The PDK used here is IHP SG13G2 with a modified .lib file: the timing, capacitance and power values were changed, while the .lef, .gds and wire RC files are unchanged. All results below are for the modified .lib, and differ from what the original PDK gives.

$ cat src/rtl/vc_writeback_buffer.sv
// Write-back buffer behind the victim cache: queues evicted 128-bit lines,
// drains them to physical memory one at a time and answers snoops from L2 misses.
module vc_writeback_buffer #(
  parameter int DEPTH  = 2,
  parameter int ADDR_W = 12,
  parameter int DATA_W = 128
) (
  input  logic              clk,
  input  logic              reset,
  input  logic              wb_valid,
  input  logic [ADDR_W-1:0] wb_address,
  input  logic [DATA_W-1:0] wb_data,
  output logic              wb_ready,
  output logic              pmem_write,
  output logic [15:0]       pmem_address,
  output logic [DATA_W-1:0] pmem_wdata,
  input  logic              pmem_resp,
  input  logic [ADDR_W-1:0] snoop_address,
  output logic              snoop_hit,
  output logic [DATA_W-1:0] snoop_data,
  output logic              empty
);

  localparam int PTR_W = $clog2(DEPTH);
  localparam logic [PTR_W:0]   CNT_FULL = (PTR_W+1)'(DEPTH);
  localparam logic [PTR_W:0]   CNT_ONE  = (PTR_W+1)'(1);
  localparam logic [PTR_W-1:0] PTR_ONE  = PTR_W'(1);

  typedef enum logic [1:0] {IDLE, WRITE, GAP} state_t;

  state_t            state, state_nxt;
  logic [PTR_W-1:0]  head, tail;
  logic [PTR_W:0]    count, count_nxt;
  logic [DEPTH-1:0]  valid;
  logic [ADDR_W-1:0] addr_mem [DEPTH];
  logic [DATA_W-1:0] data_mem [DEPTH];

  logic              push, pop, alloc;
  logic              co_hit;
  logic [PTR_W-1:0]  co_idx;
  logic [PTR_W-1:0]  sidx;

  assign wb_ready = (count != CNT_FULL);
  assign empty    = (count == '0);
  assign push     = wb_valid && wb_ready;
  assign pop      = (state == WRITE) && pmem_resp;
  assign alloc    = push && !co_hit;

  // The head under an active write is frozen so the memory request stays stable.
  always_comb begin
    co_hit = 1'b0;
    co_idx = '0;
    for (int i = 0; i < DEPTH; i++) begin
      if (valid[i] && (addr_mem[i] == wb_address) &&
          !((PTR_W'(i) == head) && (state == WRITE))) begin
        co_hit = 1'b1;
        co_idx = PTR_W'(i);
      end
    end
  end

  // Walk from oldest to newest so the newest matching copy wins.
  always_comb begin
    snoop_hit  = 1'b0;
    snoop_data = '0;
    sidx       = head;
    for (int i = 0; i < DEPTH; i++) begin
      sidx = head + PTR_W'(i);
      if (valid[sidx] && (addr_mem[sidx] == snoop_address)) begin
        snoop_hit  = 1'b1;
        snoop_data = data_mem[sidx];
      end
    end
  end

  always_comb begin
    count_nxt = count;
    case ({alloc, pop})
      2'b10:   count_nxt = count + CNT_ONE;
      2'b01:   count_nxt = count - CNT_ONE;
      default: count_nxt = count;
    endcase
  end

  always_comb begin
    state_nxt    = state;
    pmem_write   = 1'b0;
    pmem_address = '0;
    pmem_wdata   = '0;
    case (state)
      IDLE: begin
        if (count != '0) state_nxt = WRITE;
      end
      WRITE: begin
        pmem_write   = 1'b1;
        pmem_address = {addr_mem[head], 4'b0000};
        pmem_wdata   = data_mem[head];
        if (pmem_resp) state_nxt = GAP;
      end
      GAP: begin
        state_nxt = IDLE;
      end
      default: state_nxt = IDLE;
    endcase
  end

  always_ff @(posedge clk) begin
    if (reset) begin
      state <= IDLE;
      head  <= '0;
      tail  <= '0;
      count <= '0;
      valid <= '0;
    end else begin
      state <= state_nxt;
      count <= count_nxt;
      if (alloc) begin
        valid[tail] <= 1'b1;
        tail        <= tail + PTR_ONE;
      end
      if (pop) begin
        valid[head] <= 1'b0;
        head        <= head + PTR_ONE;
      end
    end
  end

  // Line storage carries no reset; the valid bits decide what is live.
  always_ff @(posedge clk) begin
    if (push) begin
      if (co_hit) begin
        data_mem[co_idx] <= wb_data;
      end else begin
        addr_mem[tail] <= wb_address;
        data_mem[tail] <= wb_data;
      end
    end
  end

endmodule

$ cat config.mk
export PLATFORM = ihp-sg13g2
export DESIGN_NAME = vc_writeback_buffer
export DESIGN_NICKNAME = d
export VERILOG_FILES = /design/src/rtl/vc_writeback_buffer.sv
export SDC_FILE = /design/constraint.sdc
export NUM_CORES = 1
export LEC_CHECK = 0
export ABC_AREA = 1
export BUFFER_PORTS_ARGS = -buffer_cell sg13g2_buf_2
export CAP_MARGIN = 5
export CORE_UTILIZATION = 55
export CTS_CLUSTER_SIZE = 7
export DETAILED_ROUTE_END_ITERATION = 12
export LIB_FILES = /design/modified/sg13g2_stdcell_typ_1p20V_25C.lib
export PLACE_DENSITY = 0.8
export SLEW_MARGIN = 40
export SYNTH_ARGS = -nofsm -noshare
export SYNTH_HDL_FRONTEND = slang
export SYNTH_SLANG_ARGS = --single-unit
$ cat constraint.sdc
create_clock -name clk -period 2.9 [get_ports clk]
set_input_delay 0.29 -clock clk [delete_from_list [all_inputs] [get_ports clk]]
set_output_delay 0.29 -clock clk [all_outputs]
set_load 0.03 [all_outputs]
$ cat ihp-sg13g2_excerpts/config.mk
# From ihp-sg13g2/config.mk (excerpt)
# A value set with ?= is a default, which the design's own settings replace.
export DONT_USE_CELLS += \
sg13g2_lgcp_1 \
sg13g2_sighold \
sg13g2_slgcp_1 \
sg13g2_dfrbp_2
export IO_PLACER_V ?= Metal2
export IO_PLACER_H ?= Metal3
export CORE_MARGIN ?= 17.5
export PLACE_DENSITY ?= 0.65
export MIN_ROUTING_LAYER    ?= Metal2
export MAX_ROUTING_LAYER    ?= Metal5
$ cat ihp-sg13g2_excerpts/tech.lef
# From ihp-sg13g2/lef/sg13g2_tech.lef (excerpt)
LAYER Metal1
  TYPE ROUTING ;
  DIRECTION HORIZONTAL ;
  PITCH 0.42 ;
  WIDTH 0.16 ;
END Metal1
LAYER Metal2
  TYPE ROUTING ;
  DIRECTION VERTICAL ;
  PITCH 0.48 ;
  WIDTH 0.20 ;
END Metal2
LAYER Metal3
  TYPE ROUTING ;
  DIRECTION HORIZONTAL ;
  PITCH 0.42 ;
  WIDTH 0.20 ;
END Metal3
LAYER Metal4
  TYPE ROUTING ;
  DIRECTION VERTICAL ;
  PITCH 0.48 ;
  WIDTH 0.20 ;
END Metal4
LAYER Metal5
  TYPE ROUTING ;
  DIRECTION HORIZONTAL ;
  PITCH 0.42 ;
  WIDTH 0.20 ;
END Metal5
# From ihp-sg13g2/lef/sg13g2_stdcell.lef (excerpt)
SITE CoreSite
  CLASS CORE ;
  SIZE 0.48 BY 3.78 ;
END CoreSite
$ cat ihp-sg13g2_excerpts/setRC.tcl
# From ihp-sg13g2/setRC.tcl (excerpt)
# Resistance in kohm and capacitance in pF, per um of wire. Final timing uses extracted values instead.
set_layer_rc -layer Metal2 -resistance 2.53519E-03 -capacitance 1.69121E-04
set_layer_rc -layer Metal3 -resistance 1.54329E-03 -capacitance 1.82832E-04
set_layer_rc -layer Metal4 -resistance 6.31424E-04 -capacitance 1.66454E-04
set_layer_rc -layer Metal5 -resistance 6.84051E-04 -capacitance 8.57431E-05
set_wire_rc -signal -resistance 2.07259E-03 -capacitance 1.73072E-04
set_wire_rc -clock -resistance 2.48603E-03 -capacitance 1.44812E-04
$ cat ihp-sg13g2_excerpts/modified/cells.lib
/* modified .lib: these are not the original PDK's values */
/* An excerpt, not the whole library; the values are the modified ones that the flow read. Cells:
   for some kinds of gate, the type with the most total area after synthesis of run 1. It also
   covers part of the worst setup path after layout of run 1. Delay tables are given for some arcs
   of that path, cut to the rows and columns near its slews and loads. Of an arc's conditions, only
   those that set its delay on the path are kept. The other tables are samples, cut to their first
   index points. Other cells, attributes and tables are omitted. */
/* /design/modified/sg13g2_stdcell_typ_1p20V_25C.lib (modified) */
library (sg13g2_stdcell_typ_1p20V_25C) {
  delay_model : table_lookup;
  capacitive_load_unit (1,pf);
  leakage_power_unit : "1pW";
  time_unit : "1ns";
  voltage_unit : "1V";
  nom_voltage : 1.2;
  power_lut_template (POWER_7x7ds1) {
    variable_1 : input_transition_time;
    variable_2 : total_output_net_capacitance;
  }
  lu_table_template (TIMING_DELAY_7x7ds1) {
    variable_1 : input_net_transition;
    variable_2 : total_output_net_capacitance;
  }
  power_lut_template (passive_POWER_7x1ds1) {
    variable_1 : input_transition_time;
  }
  cell (sg13g2_a21oi_1) {
    area : 9.072;
    cell_leakage_power : 204.914;
    pin (Y) {
      direction : "output";
      function : "!((A1*A2)+B1)";
      timing () {
        related_pin : "B1";
        timing_sense : negative_unate;
        timing_type : combinational;
        when : "(A1 * !A2)";
        cell_rise (TIMING_DELAY_7x7ds1) {
          index_1 ("0.0186, 0.0966");
          index_2 ("0.001, 0.0234, 0.039");
          values ( \
            "0.0438093, 0.176103, 0.265775", \
            "0.0707595, 0.210988, 0.300906" \
          );
        }
      }
      internal_power () {
        related_pin : "B1";
        rise_power (POWER_7x7ds1) {
          index_1 ("0.0186, 0.0966, 0.174");
          index_2 ("0.001, 0.0234");
          values ( \
            "0.00227092, 0.00272402", \
            "0.00221073, 0.00247201", \
            "0.00236667, 0.00239449" \
          );
        }
      }
    }
    pin (A1) {
      direction : "input";
      capacitance : 0.00265225;
    }
    pin (A2) {
      direction : "input";
      capacitance : 0.00268355;
    }
    pin (B1) {
      direction : "input";
      capacitance : 0.0025329;
    }
  }
  cell (sg13g2_and2_1) {
    area : 9.072;
    cell_leakage_power : 158.251;
    pin (X) {
      direction : "output";
      function : "(A*B)";
      timing () {
        related_pin : "A";
        timing_sense : positive_unate;
        timing_type : combinational;
        cell_rise (TIMING_DELAY_7x7ds1) {
          index_1 ("0.0186, 0.0966, 0.174");
          index_2 ("0.001, 0.0234");
          values ( \
            "0.053038, 0.108066", \
            "0.0787898, 0.134596", \
            "0.0956888, 0.152156" \
          );
        }
      }
    }
    pin (A) {
      direction : "input";
      capacitance : 0.00274596;
    }
    pin (B) {
      direction : "input";
      capacitance : 0.00273901;
    }
  }
  cell (sg13g2_buf_2) {
    area : 9.072;
    pin (X) {
      direction : "output";
      function : "A";
      timing () {
        related_pin : "A";
        timing_sense : positive_unate;
        timing_type : combinational;
        cell_rise (TIMING_DELAY_7x7ds1) {
          index_1 ("0.0186, 0.0966");
          index_2 ("0.001, 0.0468");
          values ( \
            "0.0745708, 0.167849", \
            "0.124366, 0.219082" \
          );
        }
      }
    }
    pin (A) {
      direction : "input";
      capacitance : 0.00309073;
    }
  }
  cell (sg13g2_buf_8) {
    area : 23.5872;
    cell_leakage_power : 713.471;
    pin (X) {
      direction : "output";
      function : "A";
    }
    pin (A) {
      direction : "input";
      capacitance : 0.0101076;
    }
  }
  cell (sg13g2_dfrbpq_1) {
    area : 48.9888;
    cell_leakage_power : 990.401;
    pin (Q) {
      direction : "output";
      function : "IQ";
    }
    pin (CLK) {
      direction : "input";
      capacitance : 0.00246502;
      internal_power () {
        rise_power (passive_POWER_7x1ds1) {
          index_1 ("0.0186, 0.0966");
          values ( \
            "0.0141399, 0.0136454" \
          );
        }
      }
    }
    pin (D) {
      direction : "input";
      capacitance : 0.00126346;
    }
    pin (RESET_B) {
      direction : "input";
      capacitance : 0.00452713;
    }
    ff (IQ,IQN) {
      clear : "RESET_B'";
      clocked_on : "CLK";
      next_state : "D";
    }
  }
  cell (sg13g2_dfrbpq_2) {
    area : 50.8032;
    pin (Q) {
      direction : "output";
      function : "IQ";
      timing () {
        related_pin : "CLK";
        timing_sense : non_unate;
        timing_type : rising_edge;
        cell_rise (TIMING_DELAY_7x7ds1) {
          index_1 ("0.0186, 0.0966");
          index_2 ("0.001, 0.0468");
          values ( \
            "0.162455, 0.232068", \
            "0.198877, 0.268481" \
          );
        }
      }
    }
    pin (CLK) {
      direction : "input";
      capacitance : 0.00247336;
    }
    pin (D) {
      direction : "input";
      capacitance : 0.00126672;
    }
    pin (RESET_B) {
      direction : "input";
      capacitance : 0.00456634;
    }
    ff (IQ,IQN) {
      clear : "RESET_B'";
      clocked_on : "CLK";
      next_state : "D";
    }
  }
  cell (sg13g2_inv_1) {
    area : 5.4432;
    cell_leakage_power : 121.596;
    pin (Y) {
      direction : "output";
      function : "!(A)";
      timing () {
        related_pin : "A";
        timing_sense : negative_unate;
        timing_type : combinational;
        cell_rise (TIMING_DELAY_7x7ds1) {
          index_1 ("0.0186, 0.0966");
          index_2 ("0.001, 0.0234");
          values ( \
            "0.0160405, 0.0662196", \
            "0.0310701, 0.0993556" \
          );
        }
      }
    }
    pin (A) {
      direction : "input";
      capacitance : 0.0026954;
    }
  }
  cell (sg13g2_mux2_1) {
    area : 18.144;
    cell_leakage_power : 231.559;
    pin (X) {
      direction : "output";
      function : "(!S*A0)+(S*A1)";
      timing () {
        related_pin : "A0";
        timing_sense : positive_unate;
        timing_type : combinational;
        cell_rise (TIMING_DELAY_7x7ds1) {
          index_1 ("0.0186, 0.0966, 0.174");
          index_2 ("0.001, 0.0234, 0.039");
          values ( \
            "0.0590995, 0.111927, 0.145133", \
            "0.0856657, 0.138743, 0.172021", \
            "0.103744, 0.157489, 0.190874" \
          );
        }
      }
    }
    pin (A0) {
      direction : "input";
      capacitance : 0.00333666;
    }
    pin (A1) {
      direction : "input";
      capacitance : 0.00346153;
    }
    pin (S) {
      direction : "input";
      capacitance : 0.00606037;
    }
  }
  cell (sg13g2_nand2_1) {
    area : 7.2576;
    cell_leakage_power : 78.8082;
    pin (Y) {
      direction : "output";
      function : "!(A*B)";
    }
    pin (A) {
      direction : "input";
      capacitance : 0.00363627;
    }
    pin (B) {
      direction : "input";
      capacitance : 0.00375243;
    }
  }
  cell (sg13g2_nand3_1) {
    area : 9.072;
    pin (Y) {
      direction : "output";
      function : "!(A*B*C)";
      timing () {
        related_pin : "A";
        timing_sense : negative_unate;
        timing_type : combinational;
        cell_fall (TIMING_DELAY_7x7ds1) {
          index_1 ("0.0186, 0.0966");
          index_2 ("0.001, 0.0234, 0.039");
          values ( \
            "0.0456868, 0.187453, 0.284238", \
            "0.0721974, 0.225764, 0.323101" \
          );
        }
      }
    }
    pin (A) {
      direction : "input";
      capacitance : 0.00362851;
    }
    pin (B) {
      direction : "input";
      capacitance : 0.00379196;
    }
    pin (C) {
      direction : "input";
      capacitance : 0.00375375;
    }
  }
  cell (sg13g2_nor2_1) {
    area : 7.2576;
    cell_leakage_power : 111.117;
    pin (Y) {
      direction : "output";
      function : "!(A+B)";
      internal_power () {
        related_pin : "B";
        rise_power (POWER_7x7ds1) {
          index_1 ("0.0186, 0.0966, 0.174");
          index_2 ("0.001, 0.0234");
          values ( \
            "0.00165321, 0.00196243", \
            "0.00159147, 0.00177497", \
            "0.00170552, 0.0017586" \
          );
        }
      }
    }
    pin (A) {
      direction : "input";
      capacitance : 0.00258458;
    }
    pin (B) {
      direction : "input";
      capacitance : 0.0024812;
    }
  }
  cell (sg13g2_nor2_2) {
    area : 10.8864;
    pin (Y) {
      direction : "output";
      function : "!(A+B)";
      timing () {
        related_pin : "B";
        timing_sense : negative_unate;
        timing_type : combinational;
        cell_rise (TIMING_DELAY_7x7ds1) {
          index_1 ("0.0186, 0.0966");
          index_2 ("0.039, 0.0648");
          values ( \
            "0.130477, 0.197785", \
            "0.161933, 0.229711" \
          );
        }
      }
    }
    pin (A) {
      direction : "input";
      capacitance : 0.00493282;
    }
    pin (B) {
      direction : "input";
      capacitance : 0.00476367;
    }
  }
  cell (sg13g2_o21ai_1) {
    area : 9.072;
    cell_leakage_power : 117.775;
    pin (Y) {
      direction : "output";
      function : "!((A1+A2)*B1)";
      timing () {
        related_pin : "A1";
        timing_sense : negative_unate;
        timing_type : combinational;
        cell_rise (TIMING_DELAY_7x7ds1) {
          index_1 ("0.0186, 0.0966, 0.174");
          index_2 ("0.001, 0.0234");
          values ( \
            "0.070852, 0.237045", \
            "0.101069, 0.271394", \
            "0.120717, 0.300791" \
          );
        }
      }
    }
    pin (A1) {
      direction : "input";
      capacitance : 0.00313554;
    }
    pin (A2) {
      direction : "input";
      capacitance : 0.00310676;
    }
    pin (B1) {
      direction : "input";
      capacitance : 0.00298496;
    }
  }
  cell (sg13g2_tiehi) {
    area : 7.2576;
    cell_leakage_power : 87.6798;
    pin (L_HI) {
      direction : "output";
      function : "1";
    }
  }
  cell (sg13g2_xnor2_1) {
    area : 14.5152;
    cell_leakage_power : 336.947;
    pin (Y) {
      direction : "output";
      function : "!(A^B)";
      timing () {
        related_pin : "A";
        timing_sense : non_unate;
        timing_type : combinational;
        cell_rise (TIMING_DELAY_7x7ds1) {
          index_1 ("0.0186, 0.0966");
          index_2 ("0.001, 0.0234, 0.039");
          values ( \
            "0.069083, 0.236747, 0.350961", \
            "0.104061, 0.2776, 0.392276" \
          );
        }
      }
    }
    pin (A) {
      direction : "input";
      capacitance : 0.00702724;
    }
    pin (B) {
      direction : "input";
      capacitance : 0.00636039;
    }
  }
}
Results with the modified .lib:
# Yosys cells after proc, flatten, opt, wreduce, memory -nomap -nowiden

Memory sizes are Yosys's and may differ from the RTL's. A register that Yosys moved wholly into a read port is not among the register bits.
Cells that the tools add are included.

Bits in registers: 8
Bits in latches: 0
RAM bits: 280
Bits in read-only memories: 0
Input port bits: 156
Output and inout port bits: 276
Logic and storage cells: 90
Memories kept: 2

Add/subtract/negate cells: 4
Multipliers: 0
Divide/modulo/power cells: 0
Magnitude comparators: 5
Equal/unequal tests: 10
Shift-type cells: 0
Muxes and demuxes: 38
Bitwise operators: 4
Reduce and logical (&&, ||, !) cells: 22

Memory list:

| memory   | depth | bits a word | rd ports | clocked after memory_dff | write ports | line | RTL |
|---|---|---|---|---|---|---|---|
| data_mem | 2     | 128         | 2        | 1                        | 1           | 36   | `logic [DATA_W-1:0] data_mem [DEPTH];` |
| addr_mem | 2     | 12          | 4        | 1                        | 1           | 35   | `logic [ADDR_W-1:0] addr_mem [DEPTH];` |

Operators with widths:

| operator            | number |
|---|---|
| $mux 128            | 4 |
| $reduce_or 128->1   | 1 |
| $eq 12x12->1        | 4 |
| $mux 1              | 24 |
| $mux 16             | 1 |
| $logic_and 1x1->1   | 13 |
| $mux 2              | 5 |
| $pmux 2 s2          | 2 |
| $lt 1x2->1 const B  | 3 |
| $ne 2x2->1 const B  | 3 |
| $eq 2x1->1 const B  | 2 |
| $logic_not 2->1     | 2 |
| $reduce_bool 2->1   | 2 |
| $logic_not 1->1     | 3 |
| $add 1x1->1 const B | 2 |
| $add 2x1->2 const B | 1 |
| $and 2x2->2         | 1 |
| $demux 1 s1         | 2 |
| $eq 2x2->1 const B  | 1 |
| $ge 1x1->1 const B  | 2 |
| $not 2->2           | 1 |
| $or 2x2->2          | 1 |
| $reduce_and 2->1    | 1 |
| $sub 2x1->2 const B | 1 |
| $not 1->1           | 1 |

# Depth between registers and ports, before layout

Gate-level depths: netlist of run 1.

Depth in word-level cells: 12
Mapped depth: 22
Depth with buffers taken out: 17

# Least setup slack after synthesis of run 1

Ideal clock, no wire load.

Kind: register to output
Start: reg (tool-made name)
End: out snoop_data[102]
Arrival time: 1.584 ns
Data required time: 2.610 ns
Path slack: 1.026 ns
Stages on the path, launching flop included: 14
Path buffers: 5
Cell sequence: dfrbpq_1 > buf_16 > buf_8 > nor2_1 > a21oi_1 > xnor2_1 > nor3_1 > nand2_1 > nor2_1 > buf_4 > nor2_2 > buf_8 > buf_4 > nor3_1

RTL lines:

| element       | line | RTL |
|---|---|---|
| end, declared | 20   | `output logic [DATA_W-1:0] snoop_data,` |

# Worst setup path in the final report of run 1

Start: reg head
End: out snoop_data[80]

Cells in the longest elaborated chain, start to end: 5

Ends and longest elaborated chain:

| element                                              | line   | RTL |
|---|---|---|
| start, declared                                      | 32     | `logic [PTR_W-1:0] head, tail;` |
| start signal, assigned                               | 123    | `head <= head + PTR_ONE;` |
| $add 1x1->1 / $mux 1 (equally long branches)         | 68, 69 |  |
| $mem_v2 2x12 / $mux 1 (equally long branches)        | n/a    |  |
| $eq 12x12->1 (tied with other cells)                 | 69     | `if (valid[sidx] && (addr_mem[sidx] == snoop_address)) begin` |
| $logic_and 1x1->1 / $mux 128 (equally long branches) | 69     |  |
| $mux 128 (*)                                         | 69     |  |

Every way passes the cells marked *; elsewhere a longest branch is shown, timed or not. The select of a mux whose other input is x is not followed.

# Cells and area after synthesis of run 1, for the excerpt's cell types

Cells by type:

| cell type                     | number | area (um^2) |
|---|---|---|
| dfrbpq_1                      | 289    | 14157.8 |
| nor2_1                        | 613    | 4448.9 |
| a21oi_1                       | 295    | 2676.2 |
| mux2_1                        | 125    | 2268.0 |
| nor2_2                        | 189    | 2057.5 |
| buf_8                         | 60     | 1415.2 |
| o21ai_1                       | 143    | 1297.3 |
| nand2_1                       | 173    | 1255.6 |
| inv_1                         | 200    | 1088.6 |
| and2_1                        | 71     | 644.1 |
| buf_2                         | 20     | 181.4 |
| xnor2_1                       | 8      | 116.1 |
| nand3_1                       | 3      | 27.2 |
| tiehi                         | 1      | 7.3 |
| types not in the excerpt (14) | 306    | 3474.3 |
| total                         | 2496   | 35115.6 |

# Slew, load and delay along the final worst setup path of run 1

Loads are pin plus wire capacitance. Wire resistance can move a delay away from a plain table lookup.

Kind: register to output
Clock arrival at the launching flip-flop: 0.4680 ns

Arcs:

| cell type | arc    | edges      | input wire delay (ns) | slew at the input (ns) | fanout | load (pF) | arc delay (ns) |
|---|---|---|---|---|---|---|---|
| dfrbpq_2  | CLK->Q | rise->rise | 0.0000                | 0.0339                 | 5      | 0.0247    | 0.2054 |
| buf_8     | A->X   | rise->rise | 0.0002                | 0.0598                 | 8      | 0.0387    | 0.1204 |
| buf_8     | A->X   | rise->rise | 0.0005                | 0.0441                 | 8      | 0.0338    | 0.1078 |
| nor2_1    | A->Y   | rise->fall | 0.0003                | 0.0404                 | 1      | 0.0034    | 0.0346 |
| a21oi_1   | B1->Y  | fall->rise | 0.0000                | 0.0306                 | 2      | 0.0078    | 0.0885 |
| nor2_1    | B->Y   | rise->fall | 0.0001                | 0.0884                 | 1      | 0.0037    | 0.0449 |
| a21oi_1   | B1->Y  | fall->rise | 0.0000                | 0.0287                 | 1      | 0.0050    | 0.0714 |
| nand2_1   | A->Y   | rise->fall | 0.0000                | 0.0677                 | 1      | 0.0040    | 0.0609 |
| nor2_1    | A->Y   | fall->rise | 0.0000                | 0.0444                 | 1      | 0.0046    | 0.0642 |
| nand3_1   | A->Y   | rise->fall | 0.0000                | 0.0529                 | 1      | 0.0054    | 0.0863 |
| nor2_2    | B->Y   | fall->rise | 0.0000                | 0.0745                 | 3      | 0.0419    | 0.1598 |
| buf_8     | A->X   | rise->rise | 0.0008                | 0.1679                 | 4      | 0.0330    | 0.1718 |
| buf_4     | A->X   | rise->rise | 0.0002                | 0.0474                 | 8      | 0.0568    | 0.1743 |
| buf_8     | A->X   | rise->rise | 0.0030                | 0.0953                 | 2      | 0.0186    | 0.1330 |
| buf_8     | A->X   | rise->rise | 0.0001                | 0.0347                 | 8      | 0.0374    | 0.1034 |
| a21oi_1   | A1->Y  | rise->fall | 0.0001                | 0.0419                 | 1      | 0.0106    | 0.0897 |
| nor2_1    | B->Y   | fall->rise | 0.0002                | 0.0852                 | 1      | 0.0064    | 0.0804 |
| buf_2     | A->X   | rise->rise | 0.0001                | 0.0710                 | 1      | 0.0349    | 0.1774 |

Arrival time: 2.4486 ns
Data required time: 2.6100 ns
Path slack: 0.1614 ns

Results with the modified .lib:
==> results.toml, run 1 <==
[finish]
fin_util = 0.723
layout_common_cells = "nor2_1, buf_2, a21oi_1, tiehi, dfrbpq_1"
area_growth_pct = 29.5
fill_cells = 2871
fin_nets = 3642
diodes = 0
layout_commonest_cell = "nor2_1"
drive_above_1_share = 0.230

[sta]
slew_violations = 0
worst_pin_slew_ps = 439
drv_fanout = 0
period_needed_ps = 2740
hold_violations = 0
setup_tns_ps = 0
fmax_mhz = 365
setup_violations = 0
finClkSkew_ps = 8.92
whs_ps = 42.0
period_share = 0.944
max_slew_margin = 0.825

[power_and_ir_drop]
ir_drop_uv = 12500
leakage_uw = 2.09
power_density_mw_per_mm2 = 358

[logic_synthesis]
yosys_warnings = 1
synthCells = 2496
avgSynthCellArea_um2 = 14.1
synthesis.area_mm2 = 0.0351
yosysSeqAreaShare = 0.403
ys_types = 28
ys_ff_latch = 289

[critical_path]
arrival_ps = 2450
critPathMaxFanout = 8
r2r_slack_ps = 420
cp.required_ps = 2610
critPathLaunchType = "register"
r2r_cells = 17
worstReg2RegEnd = "data_mem[1][98]"
cp-endpoint = "snoop_data[80]"
startpoint = "head"
r2r_start = "head"
critical_path_class = "reg2out"
crit_path_end_kind = "output port"

[floorplanning]
initial_core_util = 0.559
ioPinCount = 432
rows = 66
taps = 0
die_w_um = 288
core-area_mm2 = 0.0629
dieArea_mm2 = 0.0828
die_y_um = 288

[routing]
via_per_inst = 5.59
ant_nets = 0
drt_wl_total_um = 89400
vias = 19509
wl_per_cell_um = 25.6
drt-initial-drc-count = 1410
drc = 0
first_pass_iters = 5

[cts]
cts_tree = "done"
insertion_delay_ps = 470
clockBufferDepth = 3
numCtsBuffers = 51
root_buffer = "buf_8"
clk_pin_slew_worst_paths_ps = 30
clock-sinks = 289
htreeDepth = 3

[global_routing]
grt_pass1_wl_um = 132000
track_usage = 0.133
grt_pass1_vias = 18973
grt_overflow = 0
antenna_found_initial = 0
grt_start_max_net_pins = 9

[min_path]
hp-class = "in2reg"

[place]
place.gp.congestion = 0.586
io_buffers = 427
post-dp-hpwl_um = 69600

[run]
drv_cap = 0

[run_status]
status = "finished, final reports clean"
## synthesized netlist by cell type, drive strengths merged
library cell  instances  area, um2
and2                 71        644
xnor2                 8        116
nand2               176       1290
o21ai               143       1300
tiehi                 1       7.26
a221oi                1       14.5
buf                 178       3120
inv                 206       1150
mux2                125       2270
nor3                 38        352
tielo                 1       7.26
nand3                 3       27.2
a21oi               300       2750
nor2                802       6510
dfrbpq              289      14200
nor2b               147       1330
a22oi                 7       75.9
## registers in the layout, indices dropped and copies added, names as in the netlist, named ones only
| name | flops |
|---|---|
| head | 1 |
| valid | 2 |
| tail | 1 |
| state | 2 |
| data_mem | 256 |
| count | 2 |
| addr_mem | 24 |
## what timing repair did
item / CTS / global route
setup buffers: 2 / 4
endpoints found under the hold margin: 169 / 31
setup endpoints to repair: 123 / 138
pin swaps: 2 / 2
gates resized for setup: 55 / 102
hold buffers: 96 / 25
## through the flow
step	std cells	worst slack [ps]	instance area [um2]	power, uW
2_1_floorplan	2787	1030	37200	11600
3_3_place_gp	3303	344	40100	12500
3_5_place_dp	3307	-111	40100	12700
4_1_cts	3462	-17.0	44300	16200
5_1_grt	3491	-43.6	45500	16900
6_report	3491	161	45500	16300
## final cells by class
type | instances | area, um2 | share of cell area
Timing Repair Buffer | 824 | 8830 | 0.194
Inverter | 206 | 1150 | 0.0253
Sequential cell | 289 | 14200 | 0.311
Tie cell | 293 | 2130 | 0.0468
Clock inverter | 1 | 10.9 | 0.000239
Multi-Input combinational cell | 1821 | 16800 | 0.370
Clock buffer | 57 | 2390 | 0.0525
## report_power, final
group | switching [uW] | internal, uW
Sequential | 553 | 8750
Combinational | 2090 | 1430
Clock | 1300 | 2170
Total | 3950 | 12400
## how the worst min path moves through the flow
stage                   startpoint                to  slack (ps)  cells after the start
floorplan                 state[0]          state[0]         260                      2
detailed placement  data_mem[1][4]    data_mem[1][4]         270                      2
global placement          state[0]          state[0]         260                      2
CTS                   wb_data[112]  data_mem[1][112]        0.05                      3
global route           wb_data[92]   data_mem[0][92]         0.2                      2
finish                 wb_data[86]   data_mem[1][86]          40                      3
## metal layers
metal	GRT usage	wire length (um)	vias to the layer above
Metal1	-	-	9780
Metal2	0.331	45800	8874
Metal3	0.207	38200	851
Metal4	0.00555	5490	4
Metal5	0	16	-
## kinds of logic after synthesis
kind of cell	Yosys count	share of synthesized area
and+or+nand+nor	1237	0.289
AOI/OAI and AO/OA	451	0.118
buffers and inverters	384	0.122
DFF	289	0.403
muxes	125	0.0646
xor gates and xnor gates	8	0.00331
other	2	0.000413
## critical path, stage by stage (launching register included)
cell and delay (ps):
dfrbpq_2 210, buf_8 120, buf_8 110, nor2_1 30
a21oi_1 90, nor2_1 40, a21oi_1 70, nand2_1 60
nor2_1 60, nand3_1 90, nor2_2 160, buf_8 170
buf_4 170, buf_8 130, buf_8 100, a21oi_1 90
nor2_1 80, buf_2 180
(Power assumes the default switching activity.)
==> inputs of run 2 (changes only) <==
--- a/config.mk
+++ b/config.mk
@@ -11,6 +11,7 @@
 export CORE_UTILIZATION = 55
 export CTS_CLUSTER_SIZE = 7
 export DETAILED_ROUTE_END_ITERATION = 12
+export GPL_TIMING_DRIVEN = 0
 export LIB_FILES = /design/modified/sg13g2_stdcell_typ_1p20V_25C.lib
 export PLACE_DENSITY = 0.8
 export SLEW_MARGIN = 40
Results with the modified .lib:
==> run 2 against run 1 <==
The run now ends with setup timing unresolved; sequential share of layout area is 3.6 points lower; register-to-register slack got worse by 230 ps; final cell count rose by 2.4%; worst hold slack lost 6.6 ps; via count up 12%; clock skew grew 11 ps; non-clock buffer count grew 85; worst setup slack got worse by 200 ps; combinational power grew 16%; sequential power about the same; wire length is 38% higher; critical path type unchanged; largest power group unchanged.
==> results.toml, run 2 (synthesized netlist as in run 1, its figures left out) <==
[run_status]
status = "complete, but fails checks"
violations = "setup timing"

[critical_path]
critPathLaunchType = "register"
path_cells = "buf_16 > buf_16 > buf_16 > a21oi_2 > nor2_2 > a21oi_2 > nand3_1 > nor2_1 > nand2_1 > nor2_2 > buf_8 > nor2_2 > buf_8 > buf_16 > buf_16 > buf_1 > nor3_2 > buf_8"
crit_buf_inv = 9
cpPeakStageDelay_ps = 210
worst-path-stages = 18
crit_slowest_cell = "dfrbpq_2"
crit_family = "buffers and inverters"
crit_top_cell = "buf_16"
critical_path_class = "reg2out"
r2r_cells = 21
cp.required_ps = 2610
crit_path_end_kind = "output port"
critPathMaxFanout = 8
arrival_ps = 2650

[global_routing]
grt_start_max_net_pins = 9
grt_pass1_vias = 20280
grt_overflow = 0
track_usage = 0.179
grt_pass1_wl_um = 165000
antenna_found_initial = 0

[finish]
fill_cells = 2267
top_regs = "data_mem: 256 flops, addr_mem: 24 flops"
area_growth_pct = 46.6
fin_util = 0.819
multi_input_area_mm2 = 0.0177
diodes = 0
layout_commonest_cell = "nor2_1"
regMostFlops = "data_mem"
fin_area_mm2 = 0.0515
finalNonFillerCells = 3576
fin_nets = 3727
layout_common_cells = "nor2_1, buf_2, tiehi, dfrbpq_1, nor2_2"
drive_above_1_share = 0.321
largest_register_ffs = 256
regArea_mm2 = 0.0142

[floorplanning]
initial_core_util = 0.559
die_w_um = 288
rows = 66
die_y_um = 288
core-area_mm2 = 0.0629
taps = 0
dieArea_mm2 = 0.0828
ioPinCount = 432

[place]
io_buffers = 426
dp.cells = 3378
place.gp.congestion = 0.598
post-place-ws_ps = -1120
post_dp_cell_area_mm2 = 0.0423
post-dp-hpwl_um = 92900

[min_path]
hp-class = "in2reg"
worstHoldPathCells = 3

[cts]
clockBufferDepth = 3
clock-sinks = 289
htreeDepth = 3
numCtsBuffers = 51
root_buffer = "buf_8"
clk_pin_slew_worst_paths_ps = 40
cts_tree = "done"
insertion_delay_ps = 490

[routing]
metal3_length_um = 52000
ant_nets = 0
wl_metal2_um = 57200
wl_per_cell_um = 34.6
first_pass_iters = 6
wl_metal4_um = 14300
drt-initial-drc-count = 2236
drt_wl_total_um = 124000
drc = 0
vias = 21787
via_per_inst = 6.09

[sta]
rsz0062_at_grt = "yes"
drv_fanout = 0
period_share = 1.01
setup_violations = 22
hold_violations = 0
worst_pin_slew_ps = 481
slew_violations = 0
setup_tns_ps = -310
finClkSkew_ps = 19.9
fmax_mhz = 340
period_needed_ps = 2940
max_slew_margin = 0.808
fin_ws_ps = -40.3

[run]
drv_cap = 0

[power_and_ir_drop]
power_density_mw_per_mm2 = 329
leakage_uw = 1.77
ir_drop_uv = 12200
==> run 2: layout make-up <==
type,count,area share
multi-input cells,1821,0.344
flip-flops and latches,289,0.275
repair buffers,735,0.203
plain buffers,174,0.0674
clock buffers,57,0.0464
tie cells,293,0.0413
inverters,206,0.0227
clock inverters,1,0.000212
==> run 2: worst reg2reg max path, stage by stage (launching register included) <==
cell and delay (ps):
dfrbpq_2 220, buf_16 130, buf_8 100, nand2_2 50, nand2_1 40, nor2_2 30, nand2_2 40, nor2_2 40
nor3_2 150, inv_4 40, nor2_2 60, buf_8 110, buf_1 250, nor2_1 80, nor2_2 90, buf_8 150
buf_16 110, buf_4 250, buf_16 170, buf_1 280, nor2_1 110, nor2_1 100
==> run 2: stage by stage <==
step,hold slack [ps],power [uW]
floorplan,255,11600
global placement,264,12600
detailed placement,275,12900
CTS,0.458,16500
global route,-6.55,17400
finish,35.4,16900
==> run 2: final timing paths <==
kind / start / endpoint / slack (ps)
worst min-delay path: wb_address[9] / addr_mem[0][9] / 40
worst min register to register: data_mem[1][64] / data_mem[1][64] / 280
worst max-delay path: head / snoop_data[31] / -40
worst max register to register: head / data_mem[1][33] / 190
==> run 2: metal layers <==
layer	share of wire	global-route usage	vias up
Metal1	-	-	9979
Metal2	0.46	0.431	10278
Metal3	0.42	0.279	1489
Metal4	0.12	0.0207	41
Metal5	0.0024	0	-
==> run 2: timing repair <==
action / CTS / global route
gates cloned: 0 / 0
endpoints found under the setup margin: 385 / 267
pin swaps: 15 / 56
hold buffers: 115 / 9
endpoints found under the hold margin: 212 / 13
resized for setup: 303 / 371
setup buffers: 11 / 9
==> run 2: power breakdown <==
group | internal, uW | switching [uW]
sequential | 8750 | 534
combinational | 1630 | 2470
clock | 2170 | 1370
total | 12500 | 4380
==> inputs of run 3 (changes only) <==
--- a/config.mk
+++ b/config.mk
@@ -6,7 +6,7 @@
 export NUM_CORES = 1
 export LEC_CHECK = 0
 export ABC_AREA = 1
-export BUFFER_PORTS_ARGS = -buffer_cell sg13g2_buf_2
+export BUFFER_PORTS_ARGS = -buffer_cell sg13g2_buf_4
 export CAP_MARGIN = 5
 export CORE_UTILIZATION = 55
 export CTS_CLUSTER_SIZE = 7
Results with the modified .lib:
==> run 3 against run 2 <==
The flow still finishes with violations (setup timing); sequential share of layout area shrank 1.2 points; non-clock buffer count grew 21; critical path depth is the same; critical path type unchanged; largest cell class unchanged.
==> results.toml, run 3 (synthesized netlist as in run 1, its figures left out) <==
[run_status]
status = "complete, but fails checks"
violations = "setup timing"

[routing]
wl_metal4_um = 14300
wl_per_cell_um = 35.2
via_per_inst = 6.15
wl_metal2_um = 58500
ant_nets = 0
drc = 0
drt-initial-drc-count = 2178
vias = 22117
drt_wl_total_um = 126000
first_pass_iters = 5
metal3_length_um = 53500

[cts]
root_buffer = "buf_8"
cts_tree = "done"
clockBufferDepth = 3
insertion_delay_ps = 500
numCtsBuffers = 51
clock-sinks = 289
clk_pin_slew_worst_paths_ps = 40
htreeDepth = 3

[sta]
finClkSkew_ps = 14.3
setup_violations = 85
slew_violations = 0
period_needed_ps = 3000
worst_pin_slew_ps = 477
setup_tns_ps = -2560
hold_violations = 0
drv_fanout = 0
period_share = 1.03
rsz0062_at_grt = "yes"
max_slew_margin = 0.810
fmax_mhz = 334
whs_ps = 67.2
fin_ws_ps = -96.7

[critical_path]
crit_path_end_kind = "output port"
cpPeakStageDelay_ps = 200
crit_slowest_cell = "dfrbpq_2"
cp.required_ps = 2610
arrival_ps = 2710
startpoint = "head"
critPathMaxFanout = 8
crit_buf_inv = 9
worst-path-stages = 18
r2r_cells = 23
critPathLaunchType = "register"
worstReg2RegEnd = "data_mem[1][32]"
crit_family = "buffers and inverters"
critical_path_class = "reg2out"
r2r_start = "head"
crit_top_cell = "buf_16"
path_cells = "buf_16 > buf_16 > buf_4 > nor2_1 > a21oi_1 > a21oi_1 > nand2_1 > nor2_1 > nand3_1 > nor2_2 > buf_8 > buf_16 > buf_16 > buf_16 > buf_16 > nor2b_2 > nor3_2 > buf_8"
cp-endpoint = "snoop_data[40]"
r2r_slack_ps = 140

[min_path]
hp-class = "in2reg"
worstHoldPathCells = 2

[power_and_ir_drop]
power_density_mw_per_mm2 = 319
ir_drop_uv = 5850
leakage_uw = 1.60

[finish]
multi_input_area_mm2 = 0.0177
regArea_mm2 = 0.0142
drive_above_1_share = 0.321
regMostFlops = "data_mem"
fill_cells = 2128
area_growth_pct = 53.2
diodes = 0
top_regs = "data_mem: 256 flops, addr_mem: 24 flops"
layout_commonest_cell = "nor2_1"
fin_nets = 3748
layout_common_cells = "nor2_1, buf_4, tiehi, dfrbpq_1, nor2_2"
largest_register_ffs = 256

[global_routing]
grt_pass1_wl_um = 170000
antenna_found_initial = 0
grt_start_max_net_pins = 9
grt_overflow = 0
grt_pass1_vias = 20575
track_usage = 0.185

[place]
io_buffers = 426
place.gp.congestion = 0.602
post-dp-hpwl_um = 95200

[floorplanning]
initial_core_util = 0.559
dieArea_mm2 = 0.0828
rows = 66
ioPinCount = 432
taps = 0
die_w_um = 288
die_y_um = 288
core-area_mm2 = 0.0629

[run]
drv_cap = 0
## run 3: power by group
part	switching (uW)	internal, uW	total (uW)
clock network	1400	2170	3570
logic	2500	1790	4290
registers	534	8750	9290
## run 3: final cells by class
class                           instances  area share
Multi-Input combinational cell       1821       0.329
Sequential cell                       289       0.263
Timing Repair Buffer                  756       0.235
Buffer                                174      0.0663
Clock buffer                           57      0.0444
Tie cell                              293      0.0395
Inverter                              206      0.0220
Clock inverter                          1    0.000202
## run 3: worst register-to-register path, delay by kind of cell (launching register included)
kind                   cells  stage delay, ps
DFF                        1             210
and+or+nand+nor           11             720
buffers and inverters     12            1700
## run 3: worst min-delay path by stage
stage | startpoint | to | slack, ps
4_1_cts | wb_address[11] | addr_mem[1][11] | 6
5_1_grt | reset | state[1] | 30
3_5_place_dp | state[0] | state[0] | 270
3_3_place_gp | state[0] | state[0] | 260
6_report | reset | state[1] | 70
2_1_floorplan | state[0] | state[0] | 260
## run 3: what timing repair did
action / CTS / global route
hold endpoints to repair: 276 / 1
hold buffers: 140 / 1
pin swaps: 25 / 44
resized for setup: 320 / 324
setup buffers: 11 / 13
setup endpoints to repair: 380 / 288
## run 3: metrics by stage
step	cell area, um2	setup WS (ps)	util	total power [uW]	instances
2_1_floorplan	37200	1030	-	11600	2787
3_3_place_gp	43400	440	0.691	12700	3213
3_5_place_dp	44600	-1150	0.710	13000	3378
4_1_cts	51300	-34.2	0.816	16700	3584
5_1_grt	53800	-204	0.856	17600	3597
6_report	53800	-96.7	0.856	17100	3597
## run 3: routing by layer
layer,track usage,share of wire,up-vias
Metal1,-,-,10015
Metal2,0.442,0.46,10432
Metal3,0.288,0.42,1649
Metal4,0.0264,0.11,21
Metal5,0.000378,0.0013,-
